## src/rtl/div_pkg.sv

```systemverilog
// Shared definitions for the sequential restoring divider.
// - state_t : controller states (IDLE, CALC, DONE)
// - abs_val : two's-complement magnitude / conditional negate on a 64-bit
//             carrier. Callers zero- or sign-extend their operand into it and
//             truncate the result back to the width they need.
package div_pkg;

    typedef enum logic [1:0] {
        IDLE = 2'd0,
        CALC = 2'd1,
        DONE = 2'd2
    } state_t;

    // Width of the carrier used by abs_val; operands must be narrower.
    localparam int ABS_W = 64;

    // Negate value when sign is set, otherwise pass it through unchanged.
    // Negation modulo 2^k only depends on the low k bits of the carrier.
    function automatic logic [ABS_W-1:0] abs_val(input logic [ABS_W-1:0] value,
                                                 input logic             sign);
        logic [ABS_W-1:0] res;
        if (sign) begin
            res = ~value + 64'd1;
        end else begin
            res = value;
        end
        return res;
    endfunction

endpackage

```

## src/rtl/div_seq_param_step.sv

```systemverilog
// One iteration of restoring division: shift in the next dividend bit,
// compare with the divisor magnitude and subtract when it fits.
// Ports:
//   pr      : current partial remainder (always below |divisor|, so VW bits)
//   din     : next dividend bit, MSB first
//   dvs     : divisor magnitude, VW+1 bits (holds 2^VW for the most-negative divisor)
//   pr_next : updated partial remainder
//   qbit    : quotient bit produced by this step
module div_step #(
    parameter int VW = 8
) (
    input  logic [VW-1:0] pr,
    input  logic          din,
    input  logic [VW:0]   dvs,
    output logic [VW-1:0] pr_next,
    output logic          qbit
);

    logic [VW:0] shifted_s;
    logic [VW:0] diff_s;

    // Shift/compare/subtract for one quotient bit.
    always_comb begin
        shifted_s = {pr, din};
        diff_s    = shifted_s - dvs;
        if (shifted_s >= dvs) begin
            qbit    = 1'b1;
            // The difference is below |divisor| <= 2^VW, so it fits VW bits.
            pr_next = diff_s[VW-1:0];
        end else begin
            qbit    = 1'b0;
            pr_next = shifted_s[VW-1:0];
        end
    end

endmodule

```

## src/rtl/div_seq_param.sv

```systemverilog
// Multi-cycle restoring divider, one quotient bit per clock, with optional
// signed (truncating) mode, divide-by-zero detection and valid/ready on both
// sides. All outputs are registered.
// Ports:
//   clk, rst_n            : clock, synchronous active-low reset
//   in_valid/in_ready     : operand handshake (accept in IDLE only)
//   dividend, divisor     : operands (DW / VW bits)
//   signed_mode           : two's-complement operation when SIGNED_EN != 0
//   out_valid/out_ready   : result handshake (result held in DONE)
//   quotient, remainder   : result (DW / VW bits)
//   div_by_zero           : result came from a zero divisor
module div_seq_param
    import div_pkg::*;
#(
    parameter int DW        = 16,
    parameter int VW        = 8,
    parameter int SIGNED_EN = 0
) (
    input  logic          clk,
    input  logic          rst_n,
    input  logic          in_valid,
    output logic          in_ready,
    input  logic [DW-1:0] dividend,
    input  logic [VW-1:0] divisor,
    input  logic          signed_mode,
    output logic          out_valid,
    input  logic          out_ready,
    output logic [DW-1:0] quotient,
    output logic [VW-1:0] remainder,
    output logic          div_by_zero
);

    localparam int CNT_W = (DW > 1) ? $clog2(DW) : 1;

    state_t          state_r;
    state_t          state_next_s;
    logic [CNT_W-1:0] cnt_r;
    logic [DW-1:0]   dmag_r;      // dividend magnitude, shifts left as quotient bits enter
    logic [VW:0]     dvs_mag_r;
    logic [VW-1:0]   pr_r;
    logic            dvd_neg_r;
    logic            dvs_neg_r;
    logic            in_ready_r;
    logic            out_valid_r;
    logic [DW-1:0]   quotient_r;
    logic [VW-1:0]   remainder_r;
    logic            dbz_r;

    logic            sgn_s;
    logic            dvd_neg_s;
    logic            dvs_neg_s;
    logic            dvs_zero_s;
    logic [DW-1:0]   dvd_abs_s;
    logic [VW:0]     dvs_abs_s;
    logic [VW-1:0]   pr_next_s;
    logic            qbit_s;
    logic [DW-1:0]   q_mag_s;
    logic [DW-1:0]   q_fix_s;
    logic [VW-1:0]   r_fix_s;

    div_step #(.VW(VW)) u_step (
        .pr      (pr_r),
        .din     (dmag_r[DW-1]),
        .dvs     (dvs_mag_r),
        .pr_next (pr_next_s),
        .qbit    (qbit_s)
    );

    // Operand magnitudes on accept and sign fix-up of the final step.
    always_comb begin
        sgn_s      = (SIGNED_EN != 0) && signed_mode;
        dvd_neg_s  = sgn_s && dividend[DW-1];
        dvs_neg_s  = sgn_s && divisor[VW-1];
        dvs_zero_s = (divisor == {VW{1'b0}});
        // Dividend negation only needs its own DW bits; the most-negative
        // value maps to 2^(DW-1), still representable unsigned.
        dvd_abs_s  = DW'(abs_val(64'(dividend), dvd_neg_s));
        // Divisor magnitude needs VW+1 bits, so sign-extend before negating.
        dvs_abs_s  = (VW+1)'(abs_val({{(ABS_W-VW){dvs_neg_s}}, divisor}, dvs_neg_s));
        q_mag_s    = {dmag_r[DW-2:0], qbit_s};
        // Overflow (most-negative / -1) wraps naturally to the most-negative value.
        q_fix_s    = DW'(abs_val(64'(q_mag_s), dvd_neg_r ^ dvs_neg_r));
        r_fix_s    = VW'(abs_val(64'(pr_next_s), dvd_neg_r));
    end

    // Controller next-state logic.
    always_comb begin
        state_next_s = state_r;
        case (state_r)
            IDLE: begin
                if (in_valid) begin
                    state_next_s = dvs_zero_s ? DONE : CALC;
                end else begin
                    state_next_s = IDLE;
                end
            end
            CALC: begin
                if (cnt_r == {CNT_W{1'b0}}) begin
                    state_next_s = DONE;
                end else begin
                    state_next_s = CALC;
                end
            end
            DONE: begin
                if (out_ready) begin
                    state_next_s = IDLE;
                end else begin
                    state_next_s = DONE;
                end
            end
            default: state_next_s = IDLE;
        endcase
    end

    // State register; handshake flags are registered from the next state.
    always_ff @(posedge clk) begin
        if (!rst_n) begin
            state_r     <= IDLE;
            in_ready_r  <= 1'b0;
            out_valid_r <= 1'b0;
        end else begin
            state_r     <= state_next_s;
            in_ready_r  <= (state_next_s == IDLE);
            out_valid_r <= (state_next_s == DONE);
        end
    end

    // Datapath: operand capture, bit iteration and result registers.
    always_ff @(posedge clk) begin
        if (!rst_n) begin
            cnt_r       <= {CNT_W{1'b0}};
            dmag_r      <= {DW{1'b0}};
            dvs_mag_r   <= {(VW+1){1'b0}};
            pr_r        <= {VW{1'b0}};
            dvd_neg_r   <= 1'b0;
            dvs_neg_r   <= 1'b0;
            quotient_r  <= {DW{1'b0}};
            remainder_r <= {VW{1'b0}};
            dbz_r       <= 1'b0;
        end else begin
            case (state_r)
                IDLE: begin
                    if (in_valid) begin
                        cnt_r     <= CNT_W'(DW-1);
                        dmag_r    <= dvd_abs_s;
                        dvs_mag_r <= dvs_abs_s;
                        pr_r      <= {VW{1'b0}};
                        dvd_neg_r <= dvd_neg_s;
                        dvs_neg_r <= dvs_neg_s;
                        if (dvs_zero_s) begin
                            quotient_r  <= {DW{1'b1}};
                            remainder_r <= dividend[VW-1:0];
                            dbz_r       <= 1'b1;
                        end
                    end
                end
                CALC: begin
                    dmag_r <= q_mag_s;
                    pr_r   <= pr_next_s;
                    cnt_r  <= cnt_r - CNT_W'(1);
                    if (cnt_r == {CNT_W{1'b0}}) begin
                        quotient_r  <= q_fix_s;
                        remainder_r <= r_fix_s;
                        dbz_r       <= 1'b0;
                    end
                end
                default: begin
                end
            endcase
        end
    end

    assign in_ready    = in_ready_r;
    assign out_valid   = out_valid_r;
    assign quotient    = quotient_r;
    assign remainder   = remainder_r;
    assign div_by_zero = dbz_r;

endmodule

```

## config.mk

```make
export PLATFORM = asap7
export DESIGN_NAME = div_seq_param
export DESIGN_NICKNAME = d
export VERILOG_FILES = /design/src/rtl/div_pkg.sv /design/src/rtl/div_seq_param_step.sv /design/src/rtl/div_seq_param.sv
export SDC_FILE = /design/constraint.sdc
export NUM_CORES = 1
export LEC_CHECK = 0
export ABC_AREA = 1
export BUFFER_PORTS_ARGS = -buffer_cell BUFx2_ASAP7_75t_R
export CAP_MARGIN = 10
export CORE_MARGIN = 1
export CORE_UTILIZATION = 50
export CORNER = WC
export CTS_BUF_LIST = BUFx16f_ASAP7_75t_R
export CTS_CLUSTER_DIAMETER = 20
export DETAILED_ROUTE_END_ITERATION = 8
export GPL_ROUTABILITY_DRIVEN = 0
export PLACE_DENSITY = 0.72
export REMOVE_ABC_BUFFERS = 1
export SYNTH_ARGS = -nofsm -noshare
export SYNTH_HDL_FRONTEND = slang
export SYNTH_SLANG_ARGS = --single-unit
```

## constraint.sdc

```tcl
# times in ps, capacitances in fF
create_clock -name clk -period 823 [get_ports clk]
set_input_delay 41.15 -clock clk [delete_from_list [all_inputs] [get_ports clk]]
set_output_delay 41.15 -clock clk [all_outputs]
set_load 5 [all_outputs]
```

---- After elaboration in Yosys (flattened, before gate mapping) ----
Cells that the tools add are included.
word-level totals
  bits of input ports ..................... 29
  register bits after elaboration ......... 65
  word-level logic and storage cells ...... 52
  output and inout port bits .............. 27
cells by class
  add/sub/neg operators ................... 2
  reductions and logical operators ........ 8
  $lt $le $gt $ge ......................... 1
  muxes and demuxes ....................... 25
  eq/ne operators ......................... 6
operator list
  cell                   count
  $mux W16               4
  $pmux W16 S2           2
  $mux W8                5
  $pmux W8 S2            2
  $ge A9 B8 Y1           1
  $logic_not A8 Y1       1
  $mux W2                4
  $pmux W4 S2            1
  $sub A8 B8 Y8          1
  $ne A2 B2 Y1 const B   3
  $pmux W2 S3            1
  $eq A2 B2 Y1 const B   2
  $logic_not A2 Y1       2
  $logic_not A4 Y1       1
  $mux W1                4
  $mux W4                1
  $reduce_and A2 Y1      2
  $reduce_and A4 Y1      1
  $sub A4 B1 Y4 const B  1
  $eq A2 B1 Y1 const B   1
  $pmux W1 S2            1
  $reduce_bool A2 Y1     1

---- Longest topological paths before layout ----
Gate-level depths: netlist (run 1).
  depth after elaboration ................. 5
  gate-level depth with buffers ........... 12

---- By module ----
From an unflattened synthesis (run 1), not the netlist that was laid out.
unflattened totals
  cell total of the unflattened synthesis .. 513
  area, all modules ....................... 61.673 µm²
by module, submodules not included
  module         cells an instance  instances  area an instance (µm²)
  div_seq_param  391                1          49.062
  div_step       122                1          12.612

---- Worst setup path before layout (run 1) ----
OpenSTA, ideal clock, no wires.
  kind .................................... reg-to-reg
  from .................................... register state_r[1]
  to ...................................... register quotient_r[13], in the netlist quotient[13]
  setup slack ............................. 366.8 ps
  stages on the path, launching flop included .. 11
  arrival ................................. 426.2 ps
  buffers on the path ..................... 2
  cells stage by stage .................... DFFHQNx1 -> INVx4 -> NOR2x2 -> INVx1 -> AO21x1 -> AND2x4 -> NAND2x2 -> BUFx3 -> BUFx3 -> AO21x1 -> AOI21x1
on the way
  word-level cells in the longest chain between the ends .. 3
ends and longest elaborated chain
  element                                                       RTL line              source
  start, declared                                               div_seq_param.sv:35   state_t state_r;
  start signal, assigned                                        div_seq_param.sv:122  state_r <= state_next_s;
  $eq A2 B1 Y1 or $logic_not A2 Y1 (tied branches)              div_seq_param.sv:141  case (state_r)
  $ne A2 B2 Y1 (no line) or $reduce_bool A2 Y1 (tied branches)  n/a
  $reduce_and A4 Y1 (no line)                                   n/a
  end signal, assigned                                          div_seq_param.sv:137  quotient_r <= {DW{1'b0}};
  end signal, assigned                                          div_seq_param.sv:151  quotient_r <= {DW{1'b1}};
  end signal, assigned                                          div_seq_param.sv:162  quotient_r <= q_fix_s;
  end, declared                                                 div_seq_param.sv:45   logic [DW-1:0] quotient_r;
Several ways; a longest one is shown, not always the timed one.
A chain may end at the register's enable or synchronous reset.

---- Final worst setup path (run 1) ----
  from .................................... register state_r[1]
  to ...................................... register quotient_r[15], in the netlist quotient[15]
The elaborated chain is that of the path after synthesis.

==> results of run 1 <==
==> routing by layer <==
metal | track usage [%] | vias up | routed length, µm
M1 | - | 1481 | -
M2 | 16.1 | 1926 | 374
M3 | 16.7 | 139 | 473
M4 | 3.28 | 32 | 72
M5 | 2.03 | 0 | 28
M6 | 0 | 0 | 0
M7 | 0 | - | 0
==> synth_stat cells <==
cell	number
OAI21x1	23
OR3x1	18
BUFx2	26
AND3x1	17
DFFHQNx1	64
BUFx3	7
BUFx12f	2
AND2x2	10
NOR2x2	2
AND2x4	1
INVx4	2
XNOR2x2	4
NAND2x1	29
AO21x1	28
NAND2x2	1
OR2x2	6
OA211x2	15
BUFx6f	2
NAND3x1	1
OR4x1	6
NOR2x1	34
FAx1	1
AOI21x1	47
XOR2x2	12
MAJx2	1
AOI22x1	9
OA21x2	5
INVx1	67
==> power groups by stage <==
| stage | clock network (W) | logic [W] | registers (W) |
|---|---|---|---|
| 6_report | 0.0000981 | 0.000103 | 0.0000965 |
| 3_3_place_gp | 0 | 0.000103 | 0.0000981 |
| 3_5_place_dp | 0 | 0.000103 | 0.0000982 |
| 5_1_grt | 0.000101 | 0.000109 | 0.0000971 |
| 2_1_floorplan | 0 | 0.0000877 | 0.0000974 |
| 4_1_cts | 0.0000990 | 0.000104 | 0.0000966 |
==> cells by family (layout without fill, tap and decap cells) <==
family | after synthesis | in the layout | share of synthesized area [%]
compound gates | 127 | 127 | 26.5
buf+inv | 106 | 144 | 12.0
flops | 64 | 64 | 34.9
xor+xnor | 16 | 16 | 4.80
simple gates | 125 | 125 | 21.2
fa+ha+maj | 2 | 2 | 0.627
==> worst register-to-register path, delay by kind of cell, from the launching register on <==
kind	cells	stage delay [ps]
simple gates	3	179
buf+inv	3	179
flops	1	134
compound gates	2	124
==> cell type report <==
| class | instances | area (µm²) |
|---|---|---|
| timing repair buffer | 59 | 4.34 |
| clock buffer | 10 | 3.21 |
| inverter | 69 | 3.13 |
| tap | 76 | 2.22 |
| sequential | 64 | 18.7 |
| fill | 582 | 45.5 |
| multi-input combinational | 270 | 28.4 |
| clock inverter | 6 | 0.306 |
==> through the flow <==
| stage | total power [W] | hold slack [ps] | setup WS (ps) |
|---|---|---|---|
| after floorplan | 0.000185 | 45.0 | 44.1 |
| after global placement | 0.000201 | 87.0 | 210 |
| after detailed placement | 0.000201 | 87.9 | 202 |
| after CTS | 0.000299 | 18.1 | 200 |
| after global routing | 0.000307 | 20.3 | 168 |
| final | 0.000298 | 19.0 | 197 |
==> registers in the layout, indices dropped and copies added (netlist names) <==
register	count
dvs_mag_r	8
dmag_r	16
div_by_zero	1
pr_r	8
in_ready	1
cnt_r	4
quotient	16
state_r	2
remainder	8
==> how the worst max path moves through the flow <==
stage,start,endpoint,slack [ps],depth (start not counted)
2_1_floorplan,state_r[1]$_SDFF_PN0_,cnt_r[0]$_SDFFE_PN0P_,44,8
4_1_cts,state_r[1]$_SDFF_PN0_,quotient[15]$_SDFFE_PN0P_,200,8
5_1_grt,state_r[1]$_SDFF_PN0_,quotient[15]$_SDFFE_PN0P_,168,8
6_report,state_r[1]$_SDFF_PN0_,quotient[15]$_SDFFE_PN0P_,197,8
3_3_place_gp,state_r[1]$_SDFF_PN0_,quotient[15]$_SDFFE_PN0P_,210,8
3_5_place_dp,state_r[1]$_SDFF_PN0_,quotient[15]$_SDFFE_PN0P_,202,8
==> out/qor.csv, run 1 <==
stage,metric,value,unit
status,status,completed,
cts,cts.clk_slew.worst_paths,14,ps
cells_and_area,fin_util,57.0,%
cts,cts_resized,0,
pwr,p_switching,0.0000991,W
cts,cts_tree,built,
worst_hold_path,min_to,remainder[0]$_SDFFE_PN0P_,
sta,relSlewSlack,26.8,%
cells_and_area,most-common-layout-cells,"68 x INVx1, 64 x DFFHQNx1, 58 x BUFx2",
cells_and_area,design_area,60.3,µm²
detailed_routing,wire_per_inst,1.71,µm
global_routing,grt_remaining_overflow,0,
sta,tns,0,ps
cts,cts_max_level,3,
logic_synthesis,yosysWarnings,1,
setup_path,critPathSlowestCell,DFFHQNx1,
cells_and_area,drive_gt1_share,27.8,%
global_routing,grt_max_degree,30,
logic_synthesis,ys_seq_elements,64,
setup_path,slowest_delay,134,ps
logic_synthesis,synth.largest_area_cell,DFFHQNx1,
die,core_area,106,µm²
setup_path,crit_required,878,ps
detailed_routing,dr.pass1.iters,3,
placement,io_buffers,54,
setup_path,crit-reg2reg-launch,state_r[1]$_SDFF_PN0_,
detailed_routing,final_antenna_net_count,0,
logic_synthesis,ys_top_cells_by_area,"DFFHQNx1 35%, AOI21x1 10%, NOR2x1 5.6%, INVx1 5.5%, OAI21x1 5.0%",
cts,cts_sinks,64,
detailed_routing,finalWirelength,949,µm
sta,finalSetupViolCount,0,
logic_synthesis,yosysSeqAreaShare,34.9,%
flow_run,cap_viol_max_count,0,
placement,dp.cells,538,
worst_hold_path,hold_path_startpoint,dividend[0],
logic_synthesis,avgSynthCellArea,0.122,µm²
cells_and_area,syn2layout_area_growth,12.7,%
detailed_routing,vias,3578,
logic_synthesis,synthCells,440,
pwr,p_per_area,4940,nW/µm²
logic_synthesis,netlist-cell-type-count,28,
sta,worst_pin_slew,234,ps
global_routing,grt_pass1_wl,1.55,mm
die,io_pins,56,
cts,clock_latency,66,ps
setup_path,worstPathArrival,681,ps
detailed_routing,vias_per_cell,6.46,
pwr,p_int,0.000198,W
worst_hold_path,hold_class,input port to flip-flop,
die,dieWidth,12.3,µm
pwr,max-vdd-ir-drop,0.00183,V
setup_path,rr_worst_depth,8,
global_routing,grt.total_usage,7.84,%
setup_path,crit_type,flip-flop to flip-flop,
placement,place_area,56.8,µm²
sta,finClkSkew,6.57,ps
placement,dp_hpwl,704,µm
sta,period_minus_slack,626,ps
pwr,combPwrFrac,34.7,%
setup_path,rr_endpoint,quotient[15]$_SDFFE_PN0P_,
die,num_rows,38,
worst_hold_path,hold_depth,3,
pwr,p_sw_share,33.3,%
cts,cts.path.max_buffers,2,
setup_path,r2r_slack,197,ps
sta,final_hold_viol_count,0,
setup_path,critical_path.most_common_cell,INVx4,
global_routing,first_global_vias,3540,
die,die_y,12.3,µm
die,dieArea,152,µm²
setup_path,cp-end-kind,flip-flop,
setup_path,critPathLaunchType,flip-flop,
cts,ctsHoldBuffers,0,
setup_path,crit_path_cell_trace,INVx4 > NOR2x2 > INVx1 > AO21x1 > AND2x4 > NAND2x2 > INVx4 > OA211x2,
cells_and_area,antenna_cells,0,
cts,numCtsBuffers,9,
detailed_routing,drcViolationCount,0,
pwr,leakage,726,nW
die,initial_core_util,50.6,%
setup_path,path_buf_inv,3,
setup_path,worstPathMaxFanout,29,
pwr,seq_power_share,32.4,%
cells_and_area,instances_no_fill,554,
cells_and_area,nNetsFinal,503,
pwr,power_frac_clock,32.9,%
cts,cts_setup_buffers,0,
cts,cts-root-buf,BUFx16f,
detailed_routing,drt_iter0_markers,75,
logic_synthesis,syn_area,53.5,µm²
sta,slew_violations,0,
sta,rsz0062_at_grt,false,
sta,min_period_over_period,76.0,%
sta,fmax,1600,MHz
logic_synthesis,yosys.area.top_type_share,34.9,%
setup_path,crit_family,simple AND/OR/NAND/NOR gates,
cells_and_area,final_common_cell,INVx1,
Power figures use the tool's default switching activity.
==> run 2: changes to the inputs <==
Settings changed: PLACE_DENSITY 0.72 to 0.75.
Clock period 823 ps to 515 ps, I/O delays scaled along.
==> run 2 against run 1 <==
Net effect: wire length down 0.63%; flip-flop and latch count unchanged; register-to-register slack worse by 160 ps; maximum frequency up 30%; count of clock-buffer cells in the layout up 1; critical path type unchanged.
==> out/qor.csv, run 2 (synthesis results as in run 1) <==
stage,metric,value,unit
flow_run,cap_viol_max_count,0,
setup_path,crit_type,flip-flop to flip-flop,
sta,worst_pin_slew,162,ps
cts,cts.path.max_buffers,2,
cells_and_area,syn2layout_area_growth,14.2,%
cts,cts.clk_slew.worst_paths,15,ps
die,dieArea,152,µm²
cts,clock_latency,66,ps
cells_and_area,final_common_cell,INVx1,
sta,min_period_over_period,93.1,%
cts,cts-root-buf,BUFx16f,
detailed_routing,vias_per_cell,6.48,
cells_and_area,most-common-layout-cells,"66 x INVx1, 64 x DFFHQNx1, 63 x BUFx2",
worst_hold_path,hold_class,input port to flip-flop,
global_routing,first_global_vias,3534,
setup_path,worstPathArrival,534,ps
status,status,completed,
sta,period_minus_slack,480,ps
die,dieWidth,12.3,µm
placement,io_buffers,54,
detailed_routing,finalWirelength,943,µm
die,core_area,106,µm²
placement,dp_hpwl,724,µm
setup_path,cp-end-kind,flip-flop,
cells_and_area,drive_gt1_share,29.1,%
global_routing,grt_pass1_wl,1.58,mm
setup_path,crit_required,569,ps
global_routing,grt_max_degree,35,
pwr,leakage,742,nW
global_routing,grt_remaining_overflow,0,
placement,place_area,57.3,µm²
detailed_routing,vias,3628,
sta,fmax,2080,MHz
detailed_routing,wire_per_inst,1.68,µm
sta,rsz0062_at_grt,false,
global_routing,grt.total_usage,7.93,%
sta,slew_violations,0,
die,die_y,12.3,µm
pwr,p_total,0.000490,W
setup_path,worstPathMaxFanout,23,
die,num_rows,38,
cts,ctsHoldBuffers,0,
detailed_routing,dr.pass1.iters,2,
sta,relSlewSlack,49.2,%
sta,finalSetupViolCount,0,
detailed_routing,drcViolationCount,0,
detailed_routing,drt_iter0_markers,71,
sta,finClkSkew,7.24,ps
cts,cts_max_level,3,
cells_and_area,multi_input_area,28.4,µm²
cts,cts_sinks,64,
sta,final_hold_viol_count,0,
cells_and_area,ff_latch_area,18.7,µm²
pwr,p_per_area,8020,nW/µm²
cts,cts_tree,built,
detailed_routing,final_antenna_net_count,0,
die,io_pins,56,
cells_and_area,nNetsFinal,510,
cells_and_area,nFillCells,579,
setup_path,critPathLaunchType,flip-flop,
cells_and_area,design_area,61.1,µm²
cells_and_area,antenna_cells,0,
die,initial_core_util,50.6,%
cts,numCtsBuffers,9,
pwr,max-vdd-ir-drop,0.00322,V
## run 2: cell types whose count changed in the layout (fill, tap and decap cells not counted), sizes merged
cell,before,now
BUF,69,77
INV,75,73
## run 2: stage by stage
stage          util (%)  cells  hold slack, ps  setup TNS [ps]  setup slack (ps)
5_1_grt            57.7    560            2.42               0              18.1
4_1_cts            57.7    560            1.64               0              2.08
3_5_place_dp       54.1    545            73.0               0              1.82
6_report           57.7    560            2.33               0              35.3
3_3_place_gp       54.1    545            71.4               0              9.65
2_1_floorplan         -    403            29.6          -10480              -264
## run 2: worst paths after layout
| path | from | endpoint | slack [ps] | depth (start not counted) |
|---|---|---|---|---|
| min reg2reg | dmag_r[0]$_SDFFE_PN0P_ | dmag_r[1]$_SDFFE_PN0P_ | 98 | 2 |
| max reg2reg | state_r[1]$_SDFF_PN0_ | quotient[4]$_SDFFE_PN0P_ | 35 | 6 |
| min | dividend[0] | remainder[0]$_SDFFE_PN0P_ | 2 | 3 |
| max | state_r[1]$_SDFF_PN0_ | quotient[4]$_SDFFE_PN0P_ | 35 | 6 |
## run 2: worst max-delay path, stage by stage (launching register included)
cell	delay, ps
DFFHQNx1	101
BUFx2	59
AO21x1	52
AND2x4	40
NAND2x2	63
INVx4	77
OA211x2	70
## run 2: timing repair
| action | 4_1_cts | 5_1_grt |
|---|---|---|
| gates resized for setup | 0 | 1 |
| endpoints found under the setup margin | 0 | 17 |
| setup buffers | 0 | 0 |
| endpoints found under the hold margin | 0 | 0 |
## run 2: per-layer routing
layer | wire length (µm) | vias to the layer above | global-route usage [%]
M7 | 0 | - | 0
M3 | 461 | 153 | 15.8
M2 | 382 | 1948 | 17.5
M6 | 0 | 0 | 0
M5 | 30 | 0 | 2.71
M1 | - | 1494 | -
M4 | 68 | 33 | 2.65
## run 2: layout make-up
type                    count  area share (%)
multi-input cells         270            46.5
clock inverters             4           0.453
flip-flops and latches     64            30.5
well taps                  76            3.63
clock buffers              11            5.78
repair buffers             66            7.95
inverters                  69            5.13
## run 2: where the power goes
| part | switching, W | internal, W | leakage, nW |
|---|---|---|---|
| sequential | 0.00000979 | 0.000144 | 174 |
| clock | 0.0000532 | 0.000116 | 81.7 |
| combinational | 0.0000976 | 0.0000680 | 487 |
| total | 0.000161 | 0.000328 | 742 |
